**src/rtl/shape_processor_arbiter.sv**
```systemverilog
// Two-requester round-robin front end for the shape processor; one transaction in flight at a time.
// Grant is combinational in IDLE; strobe one cycle later, done RESP_LATENCY cycles after the strobe; requesters wait on gnt.
module shape_processor_arbiter #(
    parameter int RESP_LATENCY = 1
) (
    input  logic        clk,
    input  logic        rst_n,
    input  logic        r0_req,
    input  logic        r1_req,
    input  logic        r0_write,
    input  logic        r1_write,
    input  logic [31:0] r0_wdata,
    input  logic [31:0] r1_wdata,
    output logic        r0_gnt,
    output logic        r1_gnt,
    output logic        r0_done,
    output logic        r1_done,
    output logic [31:0] r0_rdata,
    output logic [31:0] r1_rdata,
    output logic        r0_err,
    output logic        r1_err,
    output logic        write,
    output logic [31:0] write_data,
    output logic        read,
    input  logic [31:0] read_data,
    input  logic        error,
    output logic        busy
);

    typedef enum logic [1:0] {IDLE, ISSUE, WAIT, RESP} state_t;

    localparam int WAIT_CYC = (RESP_LATENCY > 1) ? RESP_LATENCY - 2 : 0;

    state_t      state_q;
    logic        prio_q;
    logic        win_q;
    logic        wr_q;
    logic [1:0]  cnt_q;
    logic        write_q;
    logic [31:0] write_data_q;
    logic        read_q;
    logic [31:0] r0_rdata_q;
    logic [31:0] r1_rdata_q;
    logic        r0_err_q;
    logic        r1_err_q;

    logic        pick_r1;
    logic        any_req;
    logic        grant;
    logic        sel_write;
    logic [31:0] sel_wdata;
    logic        resp;
    logic [31:0] resp_rdata;

    assign pick_r1   = r1_req & (~r0_req | prio_q);
    assign any_req   = r0_req | r1_req;
    // Gating with rst_n keeps gnt low while reset is held even with req asserted.
    assign grant     = (state_q == IDLE) & any_req & rst_n;
    assign sel_write = pick_r1 ? r1_write : r0_write;
    assign sel_wdata = pick_r1 ? r1_wdata : r0_wdata;
    assign resp      = (state_q == RESP);
    assign resp_rdata = wr_q ? 32'd0 : read_data;

    assign r0_gnt     = grant & ~pick_r1;
    assign r1_gnt     = grant & pick_r1;
    assign r0_done    = resp & ~win_q;
    assign r1_done    = resp & win_q;
    assign r0_rdata   = r0_done ? resp_rdata : r0_rdata_q;
    assign r1_rdata   = r1_done ? resp_rdata : r1_rdata_q;
    assign r0_err     = r0_done ? error : r0_err_q;
    assign r1_err     = r1_done ? error : r1_err_q;
    assign write      = write_q;
    assign write_data = write_data_q;
    assign read       = read_q;
    assign busy       = (state_q != IDLE);

    always_ff @(posedge clk or negedge rst_n) begin
        if (!rst_n) begin
            state_q      <= IDLE;
            prio_q       <= 1'b0;
            win_q        <= 1'b0;
            wr_q         <= 1'b0;
            cnt_q        <= 2'd0;
            write_q      <= 1'b0;
            write_data_q <= 32'd0;
            read_q       <= 1'b0;
            r0_rdata_q   <= 32'd0;
            r1_rdata_q   <= 32'd0;
            r0_err_q     <= 1'b0;
            r1_err_q     <= 1'b0;
        end else begin
            case (state_q)
                IDLE: begin
                    if (any_req) begin
                        win_q        <= pick_r1;
                        prio_q       <= ~pick_r1;
                        wr_q         <= sel_write;
                        write_q      <= sel_write;
                        write_data_q <= sel_write ? sel_wdata : 32'd0;
                        read_q       <= ~sel_write;
                        state_q      <= ISSUE;
                    end
                end
                ISSUE: begin
                    write_q      <= 1'b0;
                    write_data_q <= 32'd0;
                    read_q       <= 1'b0;
                    if (RESP_LATENCY == 1) begin
                        state_q <= RESP;
                    end else begin
                        cnt_q   <= 2'(WAIT_CYC);
                        state_q <= WAIT;
                    end
                end
                WAIT: begin
                    if (cnt_q == 2'd0) begin
                        state_q <= RESP;
                    end else begin
                        cnt_q <= cnt_q - 2'd1;
                    end
                end
                RESP: begin
                    if (win_q) begin
                        r1_rdata_q <= resp_rdata;
                        r1_err_q   <= error;
                    end else begin
                        r0_rdata_q <= resp_rdata;
                        r0_err_q   <= error;
                    end
                    wr_q    <= 1'b0;
                    state_q <= IDLE;
                end
                default: state_q <= IDLE;
            endcase
        end
    end

endmodule

```
**config.mk**
```make
export PLATFORM = ihp-sg13g2
export DESIGN_NAME = shape_processor_arbiter
export DESIGN_NICKNAME = d
export VERILOG_FILES = /design/src/rtl/shape_processor_arbiter.sv
export SDC_FILE = /design/constraint.sdc
export NUM_CORES = 1
export LEC_CHECK = 0
export BUFFER_PORTS_ARGS = -buffer_cell sg13g2_buf_4
export CAP_MARGIN = 20
export CORE_MARGIN = 22
export CORE_UTILIZATION = 38
export DETAILED_ROUTE_END_ITERATION = 10
export HOLD_SLACK_MARGIN = 0.02
export PLACE_DENSITY = 0.65
export SYNTH_ARGS = -nofsm -noshare
export SYNTH_HDL_FRONTEND = slang
export SYNTH_SLANG_ARGS = --single-unit
```
**constraint.sdc**
```tcl
create_clock -name clk -period 1.3 [get_ports clk]
set_input_delay 0.13 -clock clk [delete_from_list [all_inputs] [get_ports clk]]
set_output_delay 0.13 -clock clk [all_outputs]
set_load 0.05 [all_outputs]
```
* Yosys cells after proc, flatten, opt, wreduce, memory -nomap -nowiden
Index checks and enable logic that the tools add are counted.
** Cells by class
- Reductions and logical operators :: 12
- Eq/ne operators :: 5
- Add/subtract/negate cells :: 1
- Mux-type cells :: 18
- Bitwise operators :: 14
** Operator list (number)
- $mux W32 :: 6
- $pmux W32 S2 :: 1
- $reduce_and A2 Y1 :: 7
- $pmux W2 S4 :: 1
- $and A1 B1 Y1 :: 7
- $pmux W1 S2 :: 3
- $reduce_bool A2 Y1 :: 3
- $mux W1 :: 5
- $not A1 Y1 :: 5
- $eq A2 B2 Y1 const B :: 2
- $logic_not A2 Y1 :: 2
- $mux W2 :: 2
- $ne A2 B2 Y1 const B :: 2
- $eq A2 B1 Y1 const B :: 1
- $or A1 B1 Y1 :: 2
- $sub A2 B1 Y2 const B :: 1
** Word-level totals
- Bits of input ports :: 103
- Output and inout port bits :: 105
- Register bits after elaboration :: 107
- Logic and storage cells :: 62

* Depth between registers and ports, before layout
Gate-level depths: netlist of run 1.
- Word-level depth :: 7
- Mapped depth :: 7
- Gate-level depth less buffers :: 4

* Least setup slack after synthesis of run 1
Ideal clock, no wire load.
- Path kind :: flip-flop to flip-flop
- Start point :: register state_q[0]
- End point :: register r1_rdata_q[10]
- Library setup time :: 280 ps
- Stages on the path, launching flop included :: 7
- Arrival time :: 1042 ps
- Path slack :: -22 ps
- Period minus slack after synthesis :: 1322 ps
- Data required time :: 1020 ps
- Path buffers :: 4
- Cells stage by stage :: dfrbpq_1 > buf_8 > nand3_1 > buf_1 > buf_4 > buf_4 > o21ai_1
** Between the ends
- Longest elaborated chain between the ends :: 2
** Ends and longest elaborated chain
- start: declaration :: line 34 : state_t state_q;
- start signal: assignment :: line 79 : state_q <= IDLE;
- start signal: assignment :: line 101 : state_q <= ISSUE;
- start signal: assignment :: line 109 : state_q <= RESP;
- $eq A2 B2 Y1 :: line 92 : case (state_q)
- $reduce_and A2 Y1 (no line)
- end signal: assignment :: line 124 : r1_rdata_q <= resp_rdata;
- end: declaration :: line 43 : logic [31:0] r1_rdata_q;
No other way between the ends.
A chain may end at the register's enable or synchronous reset.

* Worst setup path after layout of run 1
- Start point :: register win_q
- End point :: output port r0_rdata[22]
** Between the ends
- Longest elaborated chain between the ends :: 3
** Ends and longest elaborated chain
- start: declaration :: line 36 : logic win_q;
- start signal: assignment :: line 95 : win_q <= pick_r1;
- $not A1 Y1 (no line)
- $and A1 B1 Y1 :: line 66 : assign r0_done = resp & ~win_q;
- $mux W32 :: line 68 : assign r0_rdata = r0_done ? resp_rdata : r0_rdata_q;
- end: declaration :: line 18 : output logic [31:0] r0_rdata,
No other way between the ends.

==> results of run 1 <==
==> cells in the final DEF (no fill, tap or decap), drive strengths merged <==
| cell type | instances |
|---|---|
| and3 | 1 |
| nand2b | 36 |
| nand2 | 134 |
| dlygate4sd3 | 34 |
| nor2 | 4 |
| inv | 10 |
| or2 | 1 |
| dfrbpq | 107 |
| buf | 402 |
| nor3 | 1 |
| a21oi | 1 |
| xor2 | 1 |
| nand3b | 1 |
| o21ai | 67 |
| nor2b | 2 |
| and2 | 3 |
| a22oi | 36 |
| nand3 | 4 |
| mux2 | 3 |
| and4 | 3 |
==> cells by family after synthesis <==
kind of cell / Yosys count / synth area share (%)
AOI/OAI and AO/OA: 104 / 11.9
buffers and inverters: 38 / 7.39
muxes: 3 / 0.645
and+or+nand+nor: 190 / 17.8
DFF: 107 / 62.1
xor gates and xnor gates: 1 / 0.172
==> sequential cells by signal, summed over array words and instances, names as in the netlist, 2 cells and up <==
name and cells:
cnt_q 2, r0_rdata_q 32, state_q 2, write_data 32
r1_rdata_q 32
==> power groups by stage <==
stage          Sequential (uW)  Clock (uW)  Combinational (uW)
2_1_floorplan             7150           0                4020
3_3_place_gp              6670           0                7130
3_5_place_dp              6700           0                7210
4_1_cts                   6660        2840                8290
5_1_grt                   6740        2940                9850
6_report                  6670        2790                9290
==> layout make-up <==
type	count	area share, %
multi-input cells	298	18.1
inverters	5	0.201
clock buffers	17	5.19
clock inverters	5	0.189
flip-flops and latches	107	36.4
repair buffers	419	40.0
==> what timing repair did <==
item	in CTS	in global routing
endpoints found under the hold margin	32	1
setup buffers	84	45
endpoints found under the setup margin	66	83
resized for setup	44	58
hold buffers	33	1
pin swaps	30	48
==> through the flow <==
| step | setup WS, ns | cells | hold WS, ns | util [%] | TNS [ns] |
|---|---|---|---|---|---|
| 2_1_floorplan | 0.00146 | 443 | 0.224 | - | 0 |
| 3_3_place_gp | 0.0478 | 688 | 0.276 | 52.4 | 0 |
| 3_5_place_dp | 0.0464 | 688 | 0.277 | 52.4 | 0 |
| 4_1_cts | -0.0227 | 827 | 0.0213 | 62.7 | -0.171 |
| 5_1_grt | -0.135 | 851 | 0.0236 | 65.8 | -5.34 |
| 6_report | -0.0544 | 851 | 0.0377 | 65.8 | -0.524 |
==> worst min-delay path by stage <==
stage / start / end / cells after the start
floorplan: r0_wdata[0] / write_data[0] / 2
global placement: cnt_q[1] / cnt_q[1] / 2
detailed placement: cnt_q[1] / cnt_q[1] / 2
CTS: r1_wdata[1] / write_data[1] / 3
global route: r1_wdata[16] / write_data[16] / 3
finish: r1_wdata[12] / write_data[12] / 3
==> critical path: cells and delay by family (launching register included) <==
family | cells | cell delay, ns
flops | 1 | 0.19
simple gates | 1 | 0.09
buf+inv | 6 | 0.51
compound gates | 1 | 0.14
==> layer usage <==
| layer | routed length [um] | GRT usage (%) |
|---|---|---|
| Metal3 | 11700 | 14.6 |
| Metal2 | 12800 | 20.8 |
| Metal5 | 0 | 0 |
| Metal4 | 390 | 0 |
==> out/qor.txt, run 1 <==
Pwr Total -> 18,800 uW
Post-layout min period -> 1.35 ns
Residual DRC count -> 0
TritonCTS Buffers -> 17
Leading area contributor after synthesis -> dfrbpq_1
Synth unique cells -> 23
Worst-path cell chain -> inv_2, nand3_1, buf_4, buf_16, buf_16, o21ai_1, buf_1, buf_8
Max VDD drop -> 18,100 uV
Top cells by count, synth -> 134 x nand2_1, 107 x dfrbpq_1, 67 x o21ai_1, 36 x a22oi_1, 36 x nand2b_1
Placement Rows -> 39
Worst flop-to-flop path startpoint -> win_q
HP Class -> primary input to flop
IO Count -> 208
Initial DRC count -> 242
Tap Cells -> 0
Internal power -> 12,200 uW
Reg2Reg Capture Point -> r0_rdata_q[22]
Vias in the first global route -> 4,861
Synth Net Count -> 546
Final max-slew violation count -> 0
Via-to-Cell Ratio -> 5.40
Slew @ Worst Pin -> 0.237 ns
Crit path to -> r0_rdata[22]
Final wirelength -> 24.9 mm
Layout area overhead -> 71.0%
Chip width -> 193 um
Tcrit/Tclk final -> 104%
Most used DFF post-synth -> dfrbpq_1
Synth warnings -> 1
Hpwl dp -> 18.0 mm
Register Area -> 5250 um2
Req. time, crit path -> 1.17 ns
Failing checks -> fanout limit, setup timing
Worst r2r path cells -> 13
Crit path top cell by count -> buf_16
Max-Cap Viols -> 0
Max-fanout violation count -> 1
Die ar. -> 37,300 um2
Drt pass-1 iters -> 4
Via Count -> 4,595
Power density over the cells -> 1300 nW/um2
CTS tree -> done
Initial antenna violation count -> 0
Crit path launch type -> flop
Reg2Reg Setup Slack -> 0.01 ns
Logic gate share of total power -> 49.5%
Share of the synthesized area in the top cell type -> 62.1%
Final GP Congestion -> 0.610
Worst path max stage delay -> 0.19 ns
Synthesized flop and latch total -> 107
Die height -> 193 um
Max Clock Skew -> 0.00670 ns
Maximum clock path buffer count -> 2
Clock transition at the register clock pins on the worst setup and hold paths after CTS -> 0.03 ns
Initial Util -> 38.5%
DP Area -> 11,500 um2
Clock power share -> 14.9%
NetSw -> 6530 uW
Final instance area -> 14,400 um2
Sequential share of power -> 35.6%
Critical-path maximum fanout -> 8
Slew HR -> 90.5%
Skew-Pair Late Insertion Delay -> 0.30 ns
Most instantiated library cell after synthesis -> nand2_1
Dominant cells by area after synthesis -> dfrbpq_1 62%, nand2_1 12%, o21ai_1 7.2%, a22oi_1 4.6%, nand2b_1 3.9%
H-Tree Depth -> 4
Largest net degree at the start of global routing -> 17
Core area -> 21,900 um2
Final setup vio count -> 31
Static Leakage -> 0.640 uW
Number of fill cells in the layout -> 970
Avg Inst Size Synth -> 19.1 um2
Worst setup margin -> -0.0544 ns
Worst Setup Path Type -> flop to output pin
Total grt overflow -> 0
Worst EP arrival -> 1.22 ns
Cells after Synth -> 443
Overall Global Routing Usage -> 8.68%
Max Clk Rate -> 738 MHz
TritonCTS sink count -> 107
Slowest library cell on the worst path -> dfrbpq_2
Status -> finished, violations left
Nets -> 951
Global-route wire length before repair -> 36.0 mm
Kind of end point of the critical path -> output pin
Switching share of power -> 34.8%
Antenna Cells -> 0
Avg WL per Cell -> 29.2 um
Crit. Startpoint -> win_q
I/O Buffers -> 207
DRT antenna net count -> 0
Fraction of layout cells with a size suffix above 1 -> 35.0%
RSZ-0062 raised after global routing -> yes
Root buffer cell -> buf_8
Area of the multi-input gates -> 2610 um2
Synthesized area -> 8440 um2
Final Hold Viols -> 0
Seq/Total Area, Yosys -> 62.1%
No activity file was read; power rests on OpenSTA's default activity.
==> run 2, diff against run 1 <==
- ABC_AREA: default -> 1
- PLACE_DENSITY: 0.65 -> default
==> run 2 against run 1 <==
  * The flow still finishes with violations (fanout limit, setup timing)
  * Global-route usage up 0.28 points
  * Via count increased by 25%
  * Area after synthesis increased by 10%
  * Worst setup slack got worse by 0.14 ns
  * Fmax is 9.4% lower
  * Critical endpoint is now r1_rdata[3]
  * Die area increased by 7.7%
==> out/qor.txt, run 2 <==
WHS Endpoint -> r1_rdata_q[8]
H-Tree Depth -> 4
Total grt overflow -> 0
Final instance area -> 15,600 um2
Die ar. -> 40,100 um2
Post-layout min period -> 1.49 ns
Initial antenna violation count -> 0
Reg2Reg Capture Point -> r0_rdata_q[28]
Drt pass-1 iters -> 4
Placement Rows -> 41
Req. time, crit path -> 1.17 ns
I/O Buffers -> 207
Core area -> 24,200 um2
Synth Net Count -> 683
Final setup vio count -> 66
HP Class -> primary input to flop
TritonCTS sink count -> 107
Cells after Synth -> 580
Vias in the first global route -> 5,704
CP top delay family -> buffers and inverters
DP Area -> 12,700 um2
Top cells by count, synth -> 133 x nand2_1, 129 x nand3_1, 107 x dfrbpq_1, 71 x inv_1, 68 x o21ai_1
Antenna Cells -> 0
Max-fanout violation count -> 1
Failing checks -> fanout limit, setup timing
Final Hold Viols -> 0
Residual DRC count -> 0
Worst flop-to-flop path startpoint -> state_q[0]
Skew-Pair Late Insertion Delay -> 0.30 ns
Worst-path cell chain -> nand2_2, nor2_2, buf_2, buf_8, buf_16, nand3_1, o21ai_1, buf_4
Worst path max stage delay -> 0.19 ns
CTS tree -> done
Maximum clock path buffer count -> 2
Final GP Congestion -> 0.615
Dominant cells by area after synthesis -> dfrbpq_1 56%, nand3_1 13%, nand2_1 10%, o21ai_1 6.6%, inv_1 4.2%
DRT antenna net count -> 0
Power density over the cells -> 1260 nW/um2
Initial Util -> 38.4%
Number of fill cells in the layout -> 1,127
Reg2Reg Setup Slack -> -0.10 ns
DP Worst Slack -> 0.0115 ns
Worst Setup Path Type -> flop to output pin
Avg Inst Size Synth -> 16.0 um2
Via Count -> 5,729
Clock transition at the register clock pins on the worst setup and hold paths after CTS -> 0.03 ns
TritonCTS Buffers -> 17
Seq/Total Area, Yosys -> 56.4%
Via-to-Cell Ratio -> 5.62
Synth warnings -> 1
Most common cell after layout, fill and taps aside -> buf_4
Avg WL per Cell -> 28.5 um
Nets -> 1,120
Max Clk Rate -> 669 MHz
Slew HR -> 89.7%
Layout area overhead -> 67.9%
Status -> finished, violations left
Tcrit/Tclk final -> 115%
Kind of end point of the critical path -> output pin
Global-route wire length before repair -> 40.3 mm
IO Count -> 208
Crit path launch type -> flop
Chip width -> 200 um
Max VDD drop -> 15,100 uV
RSZ-0062 raised after global routing -> yes
Critical-path maximum fanout -> 8
Most instantiated library cell after synthesis -> nand2_1
Max-Cap Viols -> 0
Fraction of layout cells with a size suffix above 1 -> 30.7%
Final wirelength -> 29.0 mm
Worst r2r path cells -> 14
Initial DRC count -> 356
Synth unique cells -> 22
Root buffer cell -> buf_8
Min-Delay Path Depth -> 3
Slowest library cell on the worst path -> dfrbpq_2
Synthesized flop and latch total -> 107
Commonest non-fill, non-tap cells in the layout -> 208 x buf_4, 172 x buf_1, 133 x nand2_1
Hold_sp -> read_data[8]
Static Leakage -> 0.710 uW
Synthesized area -> 9290 um2
Most used DFF post-synth -> dfrbpq_1
Overall Global Routing Usage -> 8.97%
Leading area contributor after synthesis -> dfrbpq_1
Buf+Inv Stages, Crit Path -> 4
Max Clock Skew -> 0.0128 ns
Slew @ Worst Pin -> 0.259 ns
Final max-slew violation count -> 0
Share of the synthesized area in the top cell type -> 56.4%
Worst EP arrival -> 1.36 ns
Die height -> 200 um
Tap Cells -> 0
Worst setup margin -> -0.195 ns
Largest net degree at the start of global routing -> 17
Hpwl dp -> 20.3 mm
## run 2: changes by cell type after synthesis, sizes merged, moves of 3 or more
| cell | change |
|---|---|
| mux2 | -3 |
| buf | +11 |
| a21oi | +3 |
| and2 | -3 |
| and4 | -3 |
| a22oi | -36 |
| inv | +69 |
| nand2 | +6 |
| nand3 | +125 |
| nand2b | -36 |
## run 2: cells by family after synthesis
group | share of synthesized area (%)
DFF | 56.4
xor gates and xnor gates | 0.313
buffers and inverters | 11.1
AOI/OAI and AO/OA | 7.09
and+or+nand+nor | 25.0
## run 2: what timing repair did
item,CTS,global route
gates resized for setup,55,51
hold buffers,11,2
pin swaps,9,9
hold endpoints to repair,12,2
endpoints found under the setup margin,70,83
setup buffers,107,61
## run 2: worst max path at each step
stage / start / to / depth (start not counted)
after global routing: state_q[0] / r1_rdata[17] / 8
after CTS: state_q[1] / r1_rdata[12] / 8
after detailed placement: state_q[0] / r1_rdata[30] / 7
after global placement: r0_req / write_data[29] / 9
final: state_q[0] / r1_rdata[3] / 8
after floorplan: state_q[0] / r0_rdata_q[23] / 5
## run 2: stage by stage
stage / instances / utilization [%] / hold slack, ns / setup TNS, ns / power [uW]
finish: 1020 / 64.5 / 0.0473 / -7.11 / 19700
global route: 1020 / 64.5 / 0.0388 / -12.47 / 20500
CTS: 984 / 61.2 / 0.0203 / -2.83 / 18600
detailed placement: 844 / 52.3 / 0.269 / 0 / 14300
global placement: 844 / 52.3 / 0.270 / 0 / 14200
floorplan: 580 / - / 0.227 / 0 / 11200
## run 2: layout make-up
| type | count | area [um2] | share of cell area (%) |
|---|---|---|---|
| repair buffers | 462 | 6120 | 39.3 |
| flip-flops and latches | 107 | 5250 | 33.6 |
| multi-input cells | 355 | 3030 | 19.4 |
| clock buffers | 17 | 749 | 4.81 |
| inverters | 74 | 421 | 2.70 |
| clock inverters | 5 | 27.2 | 0.175 |
## run 2: metal layers
metal | vias up | global-route usage (%) | part of all wire [%] | wire, um
Metal1 | 2840 | - | - | -
Metal2 | 2663 | 21.0 | 48 | 13900
Metal3 | 222 | 15.2 | 47 | 13800
Metal4 | 4 | 0.248 | 4.9 | 1410
Metal5 | - | 0 | 0.0069 | 2
## run 2: power by group
group,total (uW),switching [uW],internal [uW]
logic,10400,5850,4510
clock network,2810,959,1850
registers,6530,287,6240
## run 2: worst min-delay path, cell delays in order
cell and delay, ns:
buf_4 0.06, nand3_1 0.05, o21ai_1 0.06
==> run 3, diff against run 2 <==
- clock period: 1.3 -> 1.7 ns (I/O delays scaled with it)
==> run 3 against run 2 <==
  * The flow finishes with violations (fanout limit)
  * Sequential power is 24% lower
  * Sequential share of layout area grew 6.0 points
  * Worst hold slack improved by 0.015 ns
  * Die area stayed put
  * Via count down 18%
  * Largest power group unchanged
  * Total power is 35% lower
  * Highest routed layer is now Metal4
  * Non-clock buffer count down 164
  * First-iteration DRC count is 43% lower
==> out/qor.txt, run 3 (synthesis gave the netlist of run 2 again) <==
Static Leakage -> 0.796 uW
Critical-path maximum fanout -> 8
Largest net degree at the start of global routing -> 17
Most common cell after layout, fill and taps aside -> buf_4
Initial DRC count -> 202
Layout area overhead -> 42.2%
NetSw -> 4730 uW
Layout Utilization -> 54.7%
Die height -> 200 um
Max VDD drop -> 11,000 uV
DRT antenna net count -> 0
Power density over the cells -> 973 nW/um2
Tcrit/Tclk final -> 94.2%
TritonCTS sink count -> 107
Commonest non-fill, non-tap cells in the layout -> 208 x buf_4, 133 x nand2_1, 129 x nand3_1
Worst EP arrival -> 1.43 ns
TritonCTS Buffers -> 17
Global-route wire length before repair -> 35.8 mm
Initial antenna violation count -> 0
Slew @ Worst Pin -> 0.234 ns
Max Clk Rate -> 624 MHz
Residual DRC count -> 0
Placement Rows -> 41
Status -> finished, violations left
Max Clock Skew -> 0.0141 ns
Initial Util -> 38.4%
Tap Cells -> 0
Root buffer cell -> buf_8
Worst setup margin -> 0.0982 ns
Core area -> 24,200 um2
Antenna Cells -> 0
Overall Global Routing Usage -> 8.06%
Fraction of layout cells with a size suffix above 1 -> 30.5%
Worst Setup Path Type -> flop to output pin
Fin Hold WS -> 0.0620 ns
Worst path max stage delay -> 0.24 ns
Failing checks -> fanout limit
Max-Cap Viols -> 0
Slowest library cell on the worst path -> dfrbpq_1
Chip width -> 200 um
Final GP Congestion -> 0.608
Final Hold Viols -> 0
Slew HR -> 90.7%
Internal power -> 8120 uW
Clock transition at the register clock pins on the worst setup and hold paths after CTS -> 0.03 ns
Via-to-Cell Ratio -> 5.47
Kind of end point of the critical path -> output pin
H-Tree Depth -> 4
Req. time, crit path -> 1.53 ns
Hpwl dp -> 20.0 mm
Fin Setup TNS -> 0 ns
Sequential share of power -> 38.7%
Pwr Total -> 12,900 uW
Die ar. -> 40,100 um2
Via Count -> 4,683
Max-fanout violation count -> 1
Total grt overflow -> 0
Skew-Pair Late Insertion Delay -> 0.31 ns
CTS tree -> done
Final max-slew violation count -> 0
HP Class -> primary input to flop
Switching share of power -> 36.8%
Crit path launch type -> flop
I/O Buffers -> 207
DP Worst Slack -> 0.280 ns
Final wirelength -> 23.8 mm
Nets -> 956
Drt pass-1 iters -> 4
IO Count -> 208
Post-layout min period -> 1.60 ns
Worst-path cell chain -> nand2_2, nor2_2, buf_8, buf_2, buf_1, nand3_1, o21ai_1, buf_4
Maximum clock path buffer count -> 2
Final setup vio count -> 0
Logic gate share of total power -> 44.7%
Clock power share -> 16.6%
Vias in the first global route -> 5,058
Avg WL per Cell -> 27.8 um
==> run 3: metal layers <==
layer,vias up,wire (um),track usage (%),share of wire [%]
Metal4,0,275,0,1.2
Metal2,2113,11100,17.5,47
Metal5,-,0,0,0
Metal3,68,12400,15.0,52
Metal1,2502,-,-,-
==> run 3: final timing paths <==
check                      slack [ns]          start  cells past startpoint        endpoint
max                               0.1     state_q[0]                      8    r1_rdata[25]
min                              0.06  read_data[27]                      3  r1_rdata_q[27]
max reg2reg                      0.45         prio_q                      9  write_data[17]
min reg2reg                      0.28       cnt_q[1]                      1        cnt_q[1]
max in group asynchronous        1.03          rst_n                      4  r1_rdata_q[13]
min in group asynchronous        0.21          rst_n                      2        r0_err_q
==> run 3: timing repair <==
action                     CTS  global route
setup buffers                1             1
hold buffers                 0             1
hold endpoints to repair     0             1
pin swaps                    1             2
gates resized for setup      3             7
cloned                       0             0
setup endpoints to repair   14            26
==> run 3: stage by stage <==
stage                     area [um2]  cells
after floorplan                 9290    580
after global placement         12400    831
after detailed placement       12400    831
after CTS                      13200    854
after global routing           13200    856
final                          13200    856
==> run 3: critical path: cells and delay by family (launching register included) <==
kind / cells / cell delay [ns]
AOI/OAI and AO/OA: 1 / 0.07
buffers and inverters: 4 / 0.51
DFF: 1 / 0.24
and+or+nand+nor: 3 / 0.32
==> run 3: layout make-up <==
type / instances / area [um2]
Clock buffer: 17 / 749
Clock inverter: 5 / 27.2
Fill cell: 1319 / 11000
Inverter: 74 / 415
Multi-Input combinational cell: 355 / 3010
Sequential cell: 107 / 5240
Timing Repair Buffer: 298 / 3770
==> run 3: power by group through the flow <==
stage | logic (uW) | registers (uW) | clock network (uW)
after floorplan | 3320 | 5260 | 0
after global routing | 6130 | 5030 | 2270
after global placement | 5670 | 4980 | 0
after detailed placement | 5720 | 5010 | 0
final | 5740 | 4970 | 2140
after CTS | 5770 | 4980 | 2170
